### src/rtl/clk_div_pkg.sv
// Shared definitions for the programmable clock divider: controller states
// and default datapath width / divide factor.
package clk_div_pkg;

    localparam int unsigned CNT_W_DEF       = 16;
    localparam int unsigned DEFAULT_DIV_DEF = 4;

    typedef enum logic [1:0] {
        ST_OFF      = 2'd0,
        ST_RUN      = 2'd1,
        ST_PEND     = 2'd2,
        ST_STOPPING = 2'd3
    } state_e;

    // Even and non-zero; odd or zero factors cannot give a 50% duty cycle.
    function automatic logic div_is_legal(input logic [CNT_W_DEF-1:0] n);
        return (n[0] == 1'b0) && (n != '0);
    endfunction

endpackage

### src/rtl/clk_div_phase.sv
// Phase counter and output toggle register: counts 1..H, toggles the divided
// clock at H and emits a tick on every rising toggle.
module clk_div_phase
    import clk_div_pkg::*;
#(
    parameter int unsigned P_CNT_W    = CNT_W_DEF,
    parameter int unsigned P_RST_HALF = DEFAULT_DIV_DEF / 2
) (
    input  logic               i_clk,
    input  logic               i_rst,
    input  logic               i_clear,
    input  logic               i_run,
    input  logic               i_load,
    input  logic [P_CNT_W-1:0] i_half,
    output logic               o_clk,
    output logic               o_tick,
    output logic               o_fall_c
);

    logic [P_CNT_W-1:0] cnt_q, cnt_d;
    logic [P_CNT_W-1:0] half_q, half_d;
    logic               clk_q, clk_d;
    logic               tick_q, tick_d;
    logic               at_half_c;

    assign at_half_c = (cnt_q == half_q);

    always_ff @(posedge i_clk or posedge i_rst) begin
        if (i_rst) begin
            cnt_q  <= P_CNT_W'(1);
            half_q <= P_CNT_W'(P_RST_HALF);
            clk_q  <= 1'b0;
            tick_q <= 1'b0;
        end else begin
            cnt_q  <= cnt_d;
            half_q <= half_d;
            clk_q  <= clk_d;
            tick_q <= tick_d;
        end
    end

    // The compare uses the half-period in force; a load only affects the next phase.
    always_comb begin
        cnt_d  = cnt_q;
        half_d = half_q;
        clk_d  = clk_q;
        tick_d = 1'b0;
        if (i_load) begin
            half_d = i_half;
        end
        if (i_clear) begin
            cnt_d = P_CNT_W'(1);
            clk_d = 1'b0;
        end else if (i_run) begin
            if (at_half_c) begin
                cnt_d  = P_CNT_W'(1);
                clk_d  = ~clk_q;
                tick_d = ~clk_q;
            end else begin
                cnt_d = cnt_q + P_CNT_W'(1);
            end
        end
    end

    assign o_clk    = clk_q;
    assign o_tick   = tick_q;
    assign o_fall_c = at_half_c & clk_q;

endmodule

### src/rtl/clk_div_ctrl.sv
// Programmable clock divider controller: run/stop FSM, divide-factor
// handshake with glitch-free factor changes, and sticky illegal-factor flag.
module clk_div_ctrl
    import clk_div_pkg::*;
#(
    parameter int unsigned P_CNT_W       = CNT_W_DEF,
    parameter int unsigned P_DEFAULT_DIV = DEFAULT_DIV_DEF
) (
    input  logic               i_clk,
    input  logic               i_rst,
    input  logic               i_enable,
    input  logic               i_div_valid,
    input  logic [P_CNT_W-1:0] i_div_data,
    output logic               o_div_ready,
    input  logic               i_err_clr,
    output logic               o_clk,
    output logic               o_tick,
    output logic               o_running,
    output logic [P_CNT_W-1:0] o_div_cur,
    output logic               o_err
);

    state_e             state_q, state_d;
    logic [P_CNT_W-1:0] div_cur_q, div_cur_d;
    logic [P_CNT_W-1:0] pend_q, pend_d;
    logic               err_q, err_d;
    logic               ready_q, ready_d;
    logic               running_q, running_d;

    logic               accept_c;
    logic               legal_c;
    logic               illegal_c;
    logic               ph_clear;
    logic               ph_run;
    logic               ph_load;
    logic [P_CNT_W-1:0] ph_half;
    logic               ph_clk;
    logic               ph_fall_c;

    assign accept_c  = i_div_valid & ready_q;
    assign legal_c   = accept_c & (i_div_data[0] == 1'b0) & (i_div_data != '0);
    assign illegal_c = accept_c & ~legal_c;
    assign ph_half   = div_cur_d >> 1;

    clk_div_phase #(
        .P_CNT_W    (P_CNT_W),
        .P_RST_HALF (P_DEFAULT_DIV / 2)
    ) u_phase (
        .i_clk    (i_clk),
        .i_rst    (i_rst),
        .i_clear  (ph_clear),
        .i_run    (ph_run),
        .i_load   (ph_load),
        .i_half   (ph_half),
        .o_clk    (ph_clk),
        .o_tick   (o_tick),
        .o_fall_c (ph_fall_c)
    );

    always_ff @(posedge i_clk or posedge i_rst) begin
        if (i_rst) begin
            state_q   <= ST_OFF;
            div_cur_q <= P_CNT_W'(P_DEFAULT_DIV);
            pend_q    <= P_CNT_W'(P_DEFAULT_DIV);
            err_q     <= 1'b0;
            ready_q   <= 1'b1;
            running_q <= 1'b0;
        end else begin
            state_q   <= state_d;
            div_cur_q <= div_cur_d;
            pend_q    <= pend_d;
            err_q     <= err_d;
            ready_q   <= ready_d;
            running_q <= running_d;
        end
    end

    always_comb begin
        state_d   = state_q;
        div_cur_d = div_cur_q;
        pend_d    = pend_q;
        err_d     = err_q;
        ph_clear  = 1'b0;
        ph_run    = 1'b0;
        ph_load   = 1'b0;

        // An illegal transfer in the same cycle as a clear keeps the flag set.
        if (i_err_clr) begin
            err_d = 1'b0;
        end
        if (illegal_c) begin
            err_d = 1'b1;
        end

        case (state_q)
            ST_OFF: begin
                ph_clear = 1'b1;
                if (legal_c) begin
                    div_cur_d = i_div_data;
                    ph_load   = 1'b1;
                end
                if (i_enable) begin
                    state_d = ST_RUN;
                end
            end
            ST_RUN: begin
                if (!i_enable && !ph_clk) begin
                    // Low phase can be cut short without a glitch.
                    ph_clear = 1'b1;
                    state_d  = ST_OFF;
                    if (legal_c) begin
                        div_cur_d = i_div_data;
                        ph_load   = 1'b1;
                    end
                end else begin
                    ph_run = 1'b1;
                    if (legal_c) begin
                        pend_d  = i_div_data;
                        state_d = ST_PEND;
                    end else if (!i_enable) begin
                        state_d = ph_fall_c ? ST_OFF : ST_STOPPING;
                    end
                end
            end
            ST_PEND: begin
                ph_run = 1'b1;
                if (ph_fall_c) begin
                    div_cur_d = pend_q;
                    ph_load   = 1'b1;
                    state_d   = i_enable ? ST_RUN : ST_OFF;
                end
            end
            ST_STOPPING: begin
                ph_run = 1'b1;
                if (ph_fall_c) begin
                    state_d = ST_OFF;
                end
            end
            default: begin
                state_d = ST_OFF;
            end
        endcase

        ready_d   = (state_d == ST_OFF) || (state_d == ST_RUN);
        running_d = (state_d != ST_OFF);
    end

    assign o_clk       = ph_clk;
    assign o_div_ready = ready_q;
    assign o_running   = running_q;
    assign o_div_cur   = div_cur_q;
    assign o_err       = err_q;

endmodule

### config.mk
export PLATFORM = asap7
export DESIGN_NAME = clk_div_ctrl
export DESIGN_NICKNAME = d
export VERILOG_FILES = /design/src/rtl/clk_div_pkg.sv /design/src/rtl/clk_div_phase.sv /design/src/rtl/clk_div_ctrl.sv
export SDC_FILE = /design/constraint.sdc
export NUM_CORES = 1
export LEC_CHECK = 0
export BUFFER_PORTS_ARGS = -buffer_cell BUFx4_ASAP7_75t_R
export CORE_MARGIN = 1.5
export CORE_UTILIZATION = 40
export CORNER = BC
export CTS_CLUSTER_DIAMETER = 50
export DETAILED_ROUTE_END_ITERATION = 7
export GPL_TIMING_DRIVEN = 0
export PLACE_DENSITY = 0.66
export SYNTH_ARGS = -nofsm -noshare
export SYNTH_HDL_FRONTEND = slang
export SYNTH_SLANG_ARGS = --single-unit
### constraint.sdc
# times in ps, capacitances in fF
create_clock -name i_clk -period 305 [get_ports i_clk]
set_input_delay 76.25 -clock i_clk [delete_from_list [all_inputs] [get_ports i_clk]]
set_output_delay 76.25 -clock i_clk [all_outputs]
set_load 3 [all_outputs]
### asap7_excerpts/config.mk
# From asap7/config.mk (excerpt)
# The design's config.mk overrides what is set with ?=.
export DONT_USE_CELLS          = *x1p*_ASAP7* *xp*_ASAP7*
export DONT_USE_CELLS          += SDF* ICG*
export IO_PLACER_H             ?= M4
export IO_PLACER_V             ?= M5
export PLACE_DENSITY ?= 0.60
export MIN_ROUTING_LAYER       ?= M2
export MIN_CLK_ROUTING_LAYER   ?= M4
export MAX_ROUTING_LAYER       ?= M7
### asap7_excerpts/tech.lef
# From asap7/lef/asap7_tech_1x_201209.lef (excerpt)
LAYER M2
  TYPE ROUTING ;
  DIRECTION HORIZONTAL ;
  WIDTH 0.018 ;
  PITCH 0.045 0.036 ;
END M2
LAYER M3
  TYPE ROUTING ;
  DIRECTION VERTICAL ;
  PITCH 0.036 ;
  WIDTH 0.018 ;
END M3
LAYER M4
  TYPE ROUTING ;
  DIRECTION HORIZONTAL ;
  PITCH 0.048 ;
  WIDTH 0.024 ;
END M4
LAYER M5
  TYPE ROUTING ;
  DIRECTION VERTICAL ;
  PITCH 0.048 ;
  WIDTH 0.024 ;
END M5
LAYER M6
  TYPE ROUTING ;
  DIRECTION HORIZONTAL ;
  PITCH 0.064 ;
  WIDTH 0.032 ;
END M6
LAYER M7
  TYPE ROUTING ;
  DIRECTION VERTICAL ;
  PITCH 0.064 ;
  WIDTH 0.032 ;
  TYPE ROUTING ;
  DIRECTION VERTICAL ;
END M7
# From asap7/lef/asap7sc7p5t_28_R_1x_220121a.lef (excerpt)
SITE asap7sc7p5t
  CLASS CORE ;
  SIZE 0.054 BY 0.270 ;
END asap7sc7p5t
### asap7_excerpts/setRC.tcl
# From asap7/setRC.tcl (excerpt)
# Resistance in kohm and capacitance in fF, per um of wire. Final timing uses extracted values instead.
set_layer_rc -layer M2 -resistance 4.62311E-02 -capacitance 1.84542E-01
set_layer_rc -layer M3 -resistance 3.63251E-02 -capacitance 1.53955E-01
set_layer_rc -layer M4 -resistance 2.03083E-02 -capacitance 1.89434E-01
set_layer_rc -layer M5 -resistance 1.93005E-02 -capacitance 1.71593E-01
set_layer_rc -layer M6 -resistance 1.18619E-02 -capacitance 1.76146E-01
set_layer_rc -layer M7 -resistance 1.25311E-02 -capacitance 1.47030E-01
set_wire_rc -signal -resistance 3.23151E-02 -capacitance 1.73323E-01
set_wire_rc -clock -resistance 5.13971E-02 -capacitance 1.44549E-01
### asap7_excerpts/cells.lib
/* An excerpt, not the whole library; the values are those that the flow read. Cells: for some kinds
   of gate, the type with the most total area after synthesis (run 1). It also covers part of the
   worst setup path after layout (run 1). Delay tables are given for some arcs of that path, cut to
   the rows and columns near its slews and loads. Of an arc's conditions, only those that set its
   delay on the path are kept. All files have the units and conditions of the first. Other cells,
   attributes and tables are omitted. */
/* asap7/lib/NLDM/asap7sc7p5t_AO_RVT_FF_nldm_211120.lib.gz */
library (asap7sc7p5t_AO_RVT_FF_nldm_211120) {
  delay_model : table_lookup;
  capacitive_load_unit (1,ff);
  leakage_power_unit : "1pW";
  time_unit : "1ps";
  voltage_unit : "1V";
  nom_temperature : 0;
  nom_voltage : 0.77;
  operating_conditions (PVT_0P77V_0C) {
    process : 1;
    temperature : 0;
    voltage : 0.77;
  }
  lu_table_template (delay_template_7x7_x1) {
    variable_1 : input_net_transition;
    variable_2 : total_output_net_capacitance;
  }
  cell (AO221x2_ASAP7_75t_R) {
    area : 0.16038;
    leakage_power () {
      value : 116.013;
    }
    pin (Y) {
      direction : output;
      function : "(A1 * A2) + (B1 * B2) + (C)";
      timing () {
        related_pin : "B1";
        timing_sense : positive_unate;
        timing_type : combinational;
        when : "(A1 * !A2 * B2 * !C)";
        cell_rise (delay_template_7x7_x1) {
          index_1 ("5, 10, 20, 40");
          index_2 ("1.44, 2.88");
          values ( \
            "20.8933, 23.8446", \
            "22.2951, 25.3573", \
            "25.2001, 28.1373", \
            "30.2752, 33.2669" \
          );
        }
      }
    }
    pin (A1) {
      direction : input;
      capacitance : 0.523944;
    }
    pin (A2) {
      direction : input;
      capacitance : 0.489429;
    }
    pin (B1) {
      direction : input;
      capacitance : 0.570629;
    }
    pin (B2) {
      direction : input;
      capacitance : 0.537131;
    }
    pin (C) {
      direction : input;
      capacitance : 0.533998;
    }
  }
}
/* asap7/lib/NLDM/asap7sc7p5t_INVBUF_RVT_FF_nldm_220122.lib.gz */
library (asap7sc7p5t_INVBUF_RVT_FF_nldm_211120) {
  lu_table_template (delay_template_7x7_x1) {
    variable_1 : input_net_transition;
    variable_2 : total_output_net_capacitance;
  }
  cell (BUFx3_ASAP7_75t_R) {
    area : 0.08748;
    pin (Y) {
      direction : output;
      function : "A";
      timing () {
        related_pin : "A";
        timing_sense : positive_unate;
        timing_type : combinational;
        cell_rise (delay_template_7x7_x1) {
          index_1 ("20, 40");
          index_2 ("2.88, 5.76, 11.52, 23.04");
          values ( \
            "17.495, 20.3944, 25.6585, 35.9459", \
            "21.1285, 24.0605, 29.4169, 39.6587" \
          );
        }
      }
    }
    pin (A) {
      direction : input;
      capacitance : 0.693513;
    }
  }
  cell (INVx1_ASAP7_75t_R) {
    area : 0.04374;
    leakage_power () {
      value : 32.6162;
    }
    pin (Y) {
      direction : output;
      function : "!A";
    }
    pin (A) {
      direction : input;
      capacitance : 0.683716;
    }
  }
}
/* asap7/lib/NLDM/asap7sc7p5t_OA_RVT_FF_nldm_211120.lib.gz */
library (asap7sc7p5t_OA_RVT_FF_nldm_211120) {
  lu_table_template (delay_template_7x7_x1) {
    variable_1 : input_net_transition;
    variable_2 : total_output_net_capacitance;
  }
  cell (OAI21x1_ASAP7_75t_R) {
    area : 0.11664;
    pin (Y) {
      direction : output;
      function : "(!A1 * !A2) + (!B)";
      timing () {
        related_pin : "A1";
        timing_sense : negative_unate;
        timing_type : combinational;
        cell_rise (delay_template_7x7_x1) {
          index_1 ("10, 20");
          index_2 ("2.88, 5.76, 11.52");
          values ( \
            "14.7337, 22.0504, 36.7651", \
            "17.9575, 25.3339, 39.8842" \
          );
        }
      }
    }
    pin (A1) {
      direction : input;
      capacitance : 1.23921;
    }
    pin (A2) {
      direction : input;
      capacitance : 1.07892;
    }
    pin (B) {
      direction : input;
      capacitance : 1.37889;
    }
  }
}
/* asap7/lib/NLDM/asap7sc7p5t_SIMPLE_RVT_FF_nldm_211120.lib.gz */
library (asap7sc7p5t_SIMPLE_RVT_FF_nldm_250407) {
  lu_table_template (delay_template_7x7) {
    variable_1 : input_net_transition;
    variable_2 : total_output_net_capacitance;
  }
  cell (NAND2x1_ASAP7_75t_R) {
    area : 0.08748;
    cell_leakage_power : 73.0228;
    leakage_power () {
      value : 73.0228;
    }
    pin (Y) {
      direction : output;
      function : "(!A) + (!B)";
    }
    pin (A) {
      direction : input;
      capacitance : 1.07898;
    }
    pin (B) {
      direction : input;
      capacitance : 1.08055;
    }
  }
  cell (OR4x1_ASAP7_75t_R) {
    area : 0.10206;
    pin (Y) {
      direction : output;
      function : "(A) + (B) + (C) + (D)";
      timing () {
        related_pin : "D";
        timing_sense : positive_unate;
        timing_type : combinational;
        cell_fall (delay_template_7x7) {
          index_1 ("5, 10, 20");
          index_2 ("0.72, 1.44");
          values ( \
            "25.4774, 28.3551", \
            "26.2724, 29.148", \
            "27.7786, 30.6621" \
          );
        }
      }
    }
    pin (A) {
      direction : input;
      capacitance : 0.65693;
    }
    pin (B) {
      direction : input;
      capacitance : 0.613645;
    }
    pin (C) {
      direction : input;
      capacitance : 0.612334;
    }
    pin (D) {
      direction : input;
      capacitance : 0.630443;
    }
  }
}
/* asap7/lib/NLDM/asap7sc7p5t_SEQ_RVT_FF_nldm_220123.lib */
library (asap7sc7p5t_SEQ_RVT_FF_nldm_220123) {
  cell (DFFASRHQNx1_ASAP7_75t_R) {
    area : 0.37908;
    leakage_power () {
      value : 190.671;
    }
    pin (QN) {
      direction : output;
      function : "IQN";
    }
    pin (CLK) {
      direction : input;
      capacitance : 0.503152;
    }
    pin (D) {
      direction : input;
      capacitance : 0.623429;
    }
    pin (RESETN) {
      direction : input;
      capacitance : 0.802909;
    }
    pin (SETN) {
      direction : input;
      capacitance : 1.16446;
    }
    ff (IQN,IQNN) {
      clear : "!SETN";
      clocked_on : "CLK";
      next_state : "!D";
      preset : "!RESETN";
    }
  }
}
Word-level counts from Yosys, hierarchy flattened
Index checks and enable logic that the tools add are counted.
Storage, ports and cells
  register bits: 70
  bits of input ports: 21
Cells by class
  add/sub/neg operators: 1
  equality and inequality tests: 7
  muxes and demuxes: 32
  bitwise logic cells: 9
  reduce and logical (&&, ||, !) cells: 16
Operator list (number)
  16-bit two-way mux: 6
  16-bit case mux with 3 select lines: 1
  16-bit by 1-bit adder with 16-bit output, second input constant: 1
  16-bit by 15-bit == test with 1-bit output: 1
  16-bit nonzero test: 1
  1-bit two-way mux: 14
  2-bit two-way mux: 7
  2-bit case mux with 4 select lines: 1
  2-bit nonzero test: 4
  3-bit AND reduction: 2
  1-bit bitwise AND: 5
  2-bit by 1-bit == test with 1-bit output, second input constant: 2
  2-bit == test, second input constant: 2
  2-bit zero test: 2
  2-bit inequality test, second input constant: 2
  1-bit NOT: 4
  1-bit case mux with 2 select lines: 2
  1-bit case mux with 3 select lines: 1
  3-bit nonzero test: 1
  1-bit zero test: 2
  2-bit AND reduction: 1
  2-bit OR reduction: 1
  1-bit logical AND: 1
  1-bit logical OR: 1

Depth between registers and ports, before layout
Gate-level depths: netlist (run 1).
  word-level depth: 9
  gate-level depth with buffers: 8
  mapped depth without buffers: 6

Modules after synthesis
A second synthesis (run 1) with hierarchy kept.
Unflattened totals
  cells, all modules: 373
  area total of the unflattened synthesis: 54.762 um^2
Modules (own cells, without submodules)
  clk_div_ctrl: instances 1, cells an instance 216, area each 29.087 um^2, seq. area each 14.026 um^2
  clk_div_phase: instances 1, cells an instance 157, area each 25.675 um^2, seq. area each 12.889 um^2

Least setup slack after synthesis (run 1)
Ideal clock, no wire load.
  path type: input -> register
  start: in i_div_data[7]
  end: reg div_cur_q[10], in the netlist o_div_cur[10]
  setup time: 14.8 ps
  arrival: 249.9 ps
  required time: 290.2 ps
  setup slack: 40.3 ps
  stages: 7
  buffers on the path: 1
  cell sequence: OR4x1 OR5x1 OAI21x1 NOR2x2 NOR2x2 BUFx3 AO221x2
Between the ends
  word-level cells in the longest chain between the ends: 5
Ends and longest elaborated chain
  start, declared: line clk_div_ctrl.sv:13  | input logic [P_CNT_W-1:0] i_div_data,
  16-bit nonzero test *: line clk_div_ctrl.sv:41  | assign legal_c = accept_c & (i_div_data[0] == 1'b0) & (i_div_data != '0);
  1-bit bitwise AND *: line clk_div_ctrl.sv:41
  16-bit two-way mux *: line clk_div_ctrl.sv:98, clk_div_ctrl.sv:111
  16-bit two-way mux: line clk_div_ctrl.sv:107  | if (!i_enable && !ph_clk) begin
  16-bit case mux with 3 select lines *: line clk_div_ctrl.sv:95  | case (state_q)
  via div_cur_d[10]: line clk_div_ctrl.sv:24  | logic [P_CNT_W-1:0] div_cur_q, div_cur_d;
  end signal, assigned: line clk_div_ctrl.sv:63  | div_cur_q <= P_CNT_W'(P_DEFAULT_DIV);
  end signal, assigned: line clk_div_ctrl.sv:70  | div_cur_q <= div_cur_d;
  end, declared: line clk_div_ctrl.sv:24
The timed path passes the listed nets; every way through them passes the cells marked *. The select of a mux whose other input is x is not followed.
A chain may end at the register's enable or synchronous reset.

Worst setup path in the final report (run 1)
  start: in i_div_data[7]
  end: reg div_cur_q[11], in the netlist o_div_cur[11]
The elaborated chain is that of the path after synthesis.

The excerpt's cells in the synthesized netlist (run 1)
Instances and area
  DFFASRHQNx1: number 70, area 26.536 um^2
  AO221x2: number 20, area 3.208 um^2
  INVx1: number 61, area 2.668 um^2
  NAND2x1: number 28, area 2.449 um^2
  OAI21x1: number 9, area 1.050 um^2
  OR4x1: number 5, area 0.510 um^2
  BUFx3: number 4, area 0.350 um^2
  other types (29): number 138, area 15.061 um^2
  all cells: number 335, area 51.832 um^2

Cell delays on the worst setup path of the routed design (run 1)
Loads are pin plus wire capacitance. Wire resistance can move a delay away from a plain table lookup.
Launch
  path type: input -> register
  input arrival: 76.2 ps
Arcs
  BUFx4: timing arc A to Y, edges fall to fall, wire delay to the input 0.0 ps, slew at the input 0.1 ps, output load 2.81 fF, arc delay 17.4 ps, arrival at the output 93.6 ps
  OR4x1: timing arc D to Y, edges fall to fall, wire delay to the input 0.3 ps, slew at the input 9.3 ps, output load 0.78 fF, arc delay 26.4 ps, arrival at the output 120.4 ps
  OR5x1: timing arc E to Y, edges fall to fall, wire delay to the input 0.1 ps, slew at the input 10.1 ps, output load 1.68 fF, arc delay 36.3 ps, arrival at the output 156.7 ps
  OAI21x1: timing arc A1 to Y, edges fall to rise, wire delay to the input 0.3 ps, slew at the input 16.9 ps, output load 10.33 fF, arc delay 34.8 ps, arrival at the output 191.8 ps
  NOR2x2: timing arc B to Y, edges rise to fall, wire delay to the input 1.3 ps, slew at the input 68.0 ps, output load 8.84 fF, arc delay 28.6 ps, arrival at the output 221.8 ps
  NOR2x2: timing arc A to Y, edges fall to rise, wire delay to the input 1.7 ps, slew at the input 41.0 ps, output load 7.28 fF, arc delay 21.7 ps, arrival at the output 245.2 ps
  BUFx3: timing arc A to Y, edges rise to rise, wire delay to the input 0.9 ps, slew at the input 30.2 ps, output load 7.24 fF, arc delay 23.3 ps, arrival at the output 269.3 ps
  AO221x2: timing arc B1 to Y, edges rise to rise, wire delay to the input 1.0 ps, slew at the input 18.8 ps, output load 0.84 fF, arc delay 23.6 ps, arrival at the output 293.9 ps
At the end point
  arrival: 294.0 ps
  required time: 336.7 ps
  setup slack: 42.7 ps

==> impl_metrics.yaml, run 1 <==
placement:
  io_buffers: 41
  hpwl_um: 740
  gp_congestion: 0.548
  placedCellCount: 528
detailed_routing:
  postRouteAntennaNets: 0
  vias_per_cell: 6.41
  finalWirelength_um: 975
  vias: 3486
  drt_iter0_drc: 182
  first_pass_iters: 6
  post_drt_wl_per_cell_um: 1.79
  drc: 0
synth:
  syn-cell-area_um2: 51.8
  synth_top_area_cell: "DFFASRHQNx1"
  synth_top_area_frac: 0.512
  synthCells: 335
  ys_top_cells_by_area: "DFFASRHQNx1 (51%), AO221x2 (6.2%), INVx1 (5.1%), NAND2x1 (4.7%), AND2x2 (4.1%)"
  synthArstFlopShare: 1.00
  ys_seq_area_frac: 0.512
  synth-seq-cells: 70
  synth_area_per_cell_um2: 0.155
  yosys.cell_count.top_type: "DFFASRHQNx1"
  synth_warnings: 1
  synth-main-ff-cell: "DFFASRHQNx1"
  ys_types: 36
  synth_commonest_cells: "DFFASRHQNx1 (70), INVx1 (61), NAND2x1 (28)"
worst_hold_path:
  hp-class: "register to register"
cts:
  postCtsResizedCells: 0
  clockRootBuffer: "BUFx4"
  cts.clk_slew.worst_paths_ps: 17
  cts_tree: "done"
  clock_sinks: 70
  cts_buffer_depth: 2
  htreeDepth: 3
  postCtsHoldBufs: 0
  clock_latency_ps: 47
  cts_buffers: 9
  cts_setup_buffers: 0
finish:
  stdcell_count: 544
  layout-drive-gt1-share: 0.364
  n_fill_cell: 658
  syn2layout_area_growth_pct: 22.4
  nets: 478
  diodes: 0
run:
  cap_violations: 0
timing:
  worst_slew_pin_slew_ps: 121
  maxSlewViolCount: 0
  fin_tns_setup_ps: 0
  finalCriticalPeriod_ps: 262
  rsz0062_at_grt: "no"
  skew_ps: 2.97
  slew_headroom: 0.621
  setup_viol: 0
  fin_crit_sh: 0.860
  hold_viol: 0
  clock.fmax_mhz: 3810
floorplan:
  dieArea_um2: 207
  initial_core_util: 0.413
  io_pins: 42
  die-width_um: 14.4
  core_area_um2: 126
  rows: 41
  die_h_um: 14.4
grt:
  gr-usage-all-layers: 0.0588
  overflow: 0
  grt_max_degree: 39
  grt_pass1_wl_um: 1580
  grt_pass1_vias: 3190
setup_path:
  path_class: "input pin to register"
  cp-start-kind: "input pin"
  slowest_stage: "OR5x1"
  critPathArrivalTime_ps: 294
  critPathMaxStageDelay_ps: 36
  end_kind: "register"
  path_common_cell: "NOR2x2"
  crit_chain: "BUFx4 > OR4x1 > OR5x1 > OAI21x1 > NOR2x2 > NOR2x2 > BUFx3 > AO221x2"
  cp_max_fo: 10
  required_ps: 337
power:
  pwr-share-clk: 0.489
  swShare: 0.306
  intPower_uw: 337
  p_per_area_nw_per_um2: 7660
  p_leak_uw: 0.0347
  power.net_switching_uw: 149
  comb_power_share: 0.062
  p_seq_frac: 0.449
  peakVddDrop_mv: 2.54
run_status:
  status: "finished clean"
power by group through the flow:
stage	combinational, uW	clock [uW]	sequential [uW]
after global routing	32.4	250	218
after floorplan	14.7	0	225
final	30.2	238	218
after global placement	28.2	0	226
after CTS	30.3	241	218
after detailed placement	30.2	0	225
flip-flops by register name, summed over array words and instances (netlist names):
name            cells
o_div_cur          16
o_div_ready         1
o_err               1
o_running           1
pend_q             16
state_q             2
u_phase.cnt_q      16
u_phase.half_q     15
u_phase.o_clk       1
u_phase.o_tick      1
path summary, 6_finish.rpt:
| path | startpoint | end | slack [ps] | cells after the start |
|---|---|---|---|---|
| hold / removal | o_err | o_err | 47 | 2 |
| hold reg to reg | o_err | o_err | 47 | 2 |
| max in group asynchronous | i_rst | pend_q[2] | 169 | 3 |
| min in group asynchronous | i_rst | pend_q[8] | 58 | 2 |
| setup / recovery | i_div_data[7] | o_div_cur[11] | 43 | 8 |
| setup reg to reg | u_phase.cnt_q[12] | o_div_cur[11] | 48 | 7 |
worst max-delay path, delay by kind of cell:
kind | cells | cell delay [ps]
simple gates | 4 | 113
compound gates | 2 | 58
buf+inv | 2 | 41
layer usage:
layer / track usage / vias up / wire length, um
M1: - / 1297 / -
M3: 0.115 / 214 / 479
M5: 0.0190 / 0 / 32
M4: 0.0209 / 34 / 79
M7: 0 / - / 0
M6: 0 / 0 / 0
M2: 0.134 / 1941 / 384
stage by stage:
stage / total power [uW] / setup slack, ps / instance area (um^2) / utilization / hold WS, ps
finish: 486 / 42.7 / 63.4 / 0.505 / 46.8
floorplan: 240 / 39.7 / 54.9 / - / 46.2
global placement: 254 / -31.0 / 61.4 / 0.489 / 45.8
global route: 500 / 40.3 / 63.4 / 0.505 / 45.8
CTS: 489 / 45.1 / 63.4 / 0.505 / 46.9
detailed placement: 255 / -2.50 / 61.8 / 0.492 / 46.7
logic make-up (layout without fill, tap and decap cells):
group | count (synthesis) | after routing | share of synthesized area
and+or+nand+nor | 104 | 104 | 0.189
buffers and inverters | 76 | 134 | 0.0765
DFF | 70 | 70 | 0.512
AOI/OAI and AO/OA | 68 | 68 | 0.172
xor gates and xnor gates | 16 | 16 | 0.0495
other | 1 | 70 | 0.000844
area by class of cell:
cell class              count  area, um^2  area share
plain buffers              15        1.30      0.0205
inverters                  61        2.68      0.0423
flip-flops and latches     70        26.5       0.418
clock inverters             5       0.394     0.00621
repair buffers             42        4.51      0.0710
tie cells                  70        3.06      0.0483
well taps                  82        2.39      0.0377
multi-input cells         188        21.3       0.336
clock buffers              11        1.27      0.0200
placed cells by master (no fill, tap or decap), drive strengths merged, types with 5 or more instances in the layout:
master and n:
NAND2 28, INV 66, OR4 8, AND2 25, OR3 9, NOR2 6, AND3 15, AO221 29
TIEHI 70, DFFASRHQN 70, OA21 17, XOR2 8, OAI21 9, BUF 68, XNOR2 8, OR2 5
(Power assumes the default switching activity.)
==> run 2: changes to the inputs <==
RECOVER_POWER = 25   (was unset)
==> impl_metrics.yaml, run 2 (synthesized netlist as in run 1, its figures left out) <==
run_status:
  status: "finished clean"
grt:
  gr-usage-all-layers: 0.0588
  grt_max_degree: 39
  overflow: 0
  grt_pass1_vias: 3190
  grt_pass1_wl_um: 1580
detailed_routing:
  postRouteAntennaNets: 0
  drt_iter0_drc: 150
  vias_per_cell: 6.47
  first_pass_iters: 4
  drc: 0
  finalWirelength_um: 982
  post_drt_wl_per_cell_um: 1.81
  vias: 3522
cts:
  clockRootBuffer: "BUFx4"
  htreeDepth: 3
  cts.clk_slew.worst_paths_ps: 17
  clock_latency_ps: 47
  cts_tree: "done"
  cts_buffer_depth: 2
  postCtsHoldBufs: 0
  postCtsResizedCells: 0
  clock_sinks: 70
  cts_buffers: 9
  cts_setup_buffers: 0
timing:
  hold_viol: 0
  fin_crit_sh: 0.861
  maxSlewViolCount: 0
  skew_ps: 2.67
  clock.fmax_mhz: 3810
  setup_viol: 0
  worst_slew_pin_slew_ps: 214
  rsz0062_at_grt: "no"
  slew_headroom: 0.330
  finalCriticalPeriod_ps: 263
power:
  peakVddDrop_mv: 2.52
  p_leak_uw: 0.0344
  p_per_area_nw_per_um2: 7680
floorplan:
  io_pins: 42
  die_h_um: 14.4
  initial_core_util: 0.413
  core_area_um2: 126
  die-width_um: 14.4
  dieArea_um2: 207
  rows: 41
setup_path:
  crit_chain: "BUFx4 > OR4x1 > OR5x1 > OAI21x1 > NOR2x2 > NOR2x2 > BUFx3 > AO221x2"
  reg2reg_slack_ps: 48
  cp_max_fo: 10
  end_kind: "register"
  slowest_stage: "OR5x1"
  rr_worst_depth: 7
  cp-start-kind: "input pin"
  path_common_cell: "NOR2x2"
  required_ps: 337
  critPathMaxStageDelay_ps: 36
  r2r-start: "u_phase.cnt_q[10]"
  critPathArrivalTime_ps: 294
  path_class: "input pin to register"
  r2r_end: "o_div_cur[7]"
placement:
  io_buffers: 41
  gp_congestion: 0.548
  placed_area_um2: 61.8
  hpwl_um: 740
  placedCellCount: 528
finish:
  diodes: 0
  syn2layout_area_growth_pct: 21.9
  nets: 478
  fin_area_um2: 63.2
  stdcell_count: 544
  layout_common_cells: "DFFASRHQNx1 (70), TIEHIx1 (70), INVx1 (61), BUFx4 (50), NAND2x1 (28)"
  layout-drive-gt1-share: 0.361
worst_hold_path:
  worstHoldStart: "o_err"
  hold_end: "o_err"
  hp-class: "register to register"
  whs_path_depth: 2
run:
  cap_violations: 0
==> run 2: cell count changes in the layout (fill, tap and decap cells not counted) <==
cell / delta
INVx1: +1
BUFx16f: -1
INVx2: -1
BUFx2: +1
==> run 2: metrics by stage <==
step / setup slack, ps / hold slack, ps / setup TNS, ps / utilization / total power [uW]
after floorplan: 39.7 / 46.2 / 0 / - / 240
after global placement: -31.0 / 45.8 / -157 / 0.489 / 254
after detailed placement: -2.50 / 46.7 / -33.1 / 0.492 / 255
after CTS: 45.1 / 46.9 / 0 / 0.505 / 489
after global routing: 40.3 / 45.8 / 0 / 0.503 / 499
final: 42.4 / 47.1 / 0 / 0.503 / 485
==> run 2: power by group <==
part | total (uW) | switching (uW) | internal (uW)
clock | 238 | 129 | 109
sequential | 218 | 0 | 218
combinational | 28.6 | 19.7 | 8.85
total | 485 | 149 | 336
==> run 2: layout make-up <==
cell class	count	area, um^2
fillers	658	62.4
tie cells	70	3.06
plain buffers	15	1.30
clock inverters	5	0.394
repair buffers	42	4.26
multi-input cells	188	21.3
flip-flops and latches	70	26.5
clock buffers	11	1.27
inverters	61	2.67
well taps	82	2.39
==> run 2: layer usage <==
layer / global-route usage / routed length (um)
M2: 0.134 / 378
M3: 0.115 / 483
M4: 0.0209 / 87
M5: 0.0190 / 33
M6: 0 / 0
M7: 0 / 0
==> run 2: how the worst max path moves through the flow <==
stage               depth (start not counted)                 to           from  slack [ps]
finish                                      8      o_div_cur[11]  i_div_data[7]          42
detailed placement                          8  u_phase.half_q[6]  i_div_data[7]          -3
global placement                            2          pend_q[2]          i_rst         -31
CTS                                         8      o_div_cur[11]  i_div_data[7]          45
global route                                8      o_div_cur[11]  i_div_data[7]          40
floorplan                                   1       o_div_cur[2]          i_rst          40
==> run 2: critical path: cells and delay by family <==
family                 cells  cell delay [ps]
buffers and inverters      2               41
AOI/OAI and AO/OA          2               59
and+or+nand+nor            4              113
==> run 3: changes to the inputs <==
MAX_ROUTING_LAYER = M5   (was unset)
==> impl_metrics.yaml, run 3 (synthesized netlist as in run 1, its figures left out) <==
power:
  p_per_area_nw_per_um2: 7670
  p_leak_uw: 0.0344
  peakVddDrop_mv: 2.53
  power_uw: 484
cts:
  postCtsResizedCells: 0
  cts_buffers: 9
  clock_sinks: 70
  cts.clk_slew.worst_paths_ps: 17
  cts_tree: "done"
  clock_latency_ps: 47
  postCtsHoldBufs: 0
  cts_buffer_depth: 2
  clockRootBuffer: "BUFx4"
  htreeDepth: 3
  cts_setup_buffers: 0
timing:
  skew_ps: 2.88
  worst_slew_pin_slew_ps: 214
  hold_viol: 0
  setup_viol: 0
  rsz0062_at_grt: "no"
  fin_crit_sh: 0.855
  slew_headroom: 0.331
  maxSlewViolCount: 0
  finalCriticalPeriod_ps: 261
  clock.fmax_mhz: 3830
  holdWs_ps: 46.6
detailed_routing:
  dr_wl_m4_um: 75
  vias_per_cell: 6.38
  first_pass_iters: 4
  post_drt_wl_per_cell_um: 1.80
  postRouteAntennaNets: 0
  drt_iter0_drc: 156
  drc: 0
  wirelength_m2_um: 392
  wl_m3_um: 472
  vias: 3470
  finalWirelength_um: 977
setup_path:
  cp-start-kind: "input pin"
  critPathArrivalTime_ps: 293
  end_kind: "register"
  path_class: "input pin to register"
  cp_max_fo: 10
  required_ps: 337
finish:
  layout_common_cells: "DFFASRHQNx1 (70), TIEHIx1 (70), INVx1 (61), BUFx4 (50), NAND2x1 (28)"
  nets: 478
  stdcell_count: 544
  layout-drive-gt1-share: 0.361
  syn2layout_area_growth_pct: 21.9
  diodes: 0
  n_fill_cell: 658
placement:
  placedCellCount: 528
  io_buffers: 41
  gp_congestion: 0.578
  hpwl_um: 740
floorplan:
  io_pins: 42
  initial_core_util: 0.413
  die-width_um: 14.4
  dieArea_um2: 207
  die_h_um: 14.4
  core_area_um2: 126
  rows: 41
run_status:
  status: "finished clean"
grt:
  grt_max_degree: 39
  overflow: 0
  grt_pass1_vias: 3189
  gr-usage-all-layers: 0.0768
  grt_pass1_wl_um: 1580
worst_hold_path:
  hp-class: "register to register"
run:
  cap_violations: 0
## run 3: where the power goes
group | internal, uW | switching, uW
sequential | 218 | 0
combinational | 8.85 | 19.7
clock | 109 | 129
total | 336 | 148
## run 3: final cells by class
type | instances | area [um^2] | share of cell area
flip-flops and latches | 70 | 26.5 | 0.420
multi-input cells | 188 | 21.3 | 0.337
repair buffers | 42 | 4.26 | 0.0674
tie cells | 70 | 3.06 | 0.0485
inverters | 61 | 2.67 | 0.0422
well taps | 82 | 2.39 | 0.0379
plain buffers | 15 | 1.30 | 0.0205
clock buffers | 11 | 1.27 | 0.0201
clock inverters | 5 | 0.394 | 0.00623
## run 3: per-layer routing
layer | vias up | share of wire | track usage
M7 | - | 0 | -
M1 | 1297 | - | -
M6 | 0 | 0 | -
M2 | 1944 | 0.40 | 0.137
M4 | 34 | 0.077 | 0.0181
M3 | 195 | 0.48 | 0.113
M5 | 0 | 0.037 | 0.0205
## run 3: through the flow
| step | setup TNS (ps) | utilization | worst slack [ps] | cell area [um^2] |
|---|---|---|---|---|
| 4_1_cts | 0 | 0.505 | 45.1 | 63.4 |
| 3_3_place_gp | -159 | 0.489 | -31.1 | 61.4 |
| 3_5_place_dp | -34.9 | 0.492 | -2.61 | 61.8 |
| 6_report | 0 | 0.503 | 44.1 | 63.2 |
| 5_1_grt | 0 | 0.503 | 39.6 | 63.2 |
| 2_1_floorplan | 0 | - | 39.7 | 54.9 |
## run 3: path summary, 6_finish.rpt
check                                       start                end  slack [ps]  cells after the start
worst min register to register              o_err              o_err          47                      2
worst max-delay path                i_div_data[7]      o_div_cur[11]          44                      8
min in group asynchronous                   i_rst          pend_q[8]          86                      2
worst min-delay path                        o_err              o_err          47                      2
max in group asynchronous                   i_rst          pend_q[2]          72                      3
worst max register to register  u_phase.cnt_q[10]  u_phase.half_q[6]          48                      7
## run 3: critical path: stages
cell     delay, ps
BUFx4           17
OR4x1           26
OR5x1           36
OAI21x1         34
NOR2x2          28
NOR2x2          22
BUFx3           23
AO221x2         23
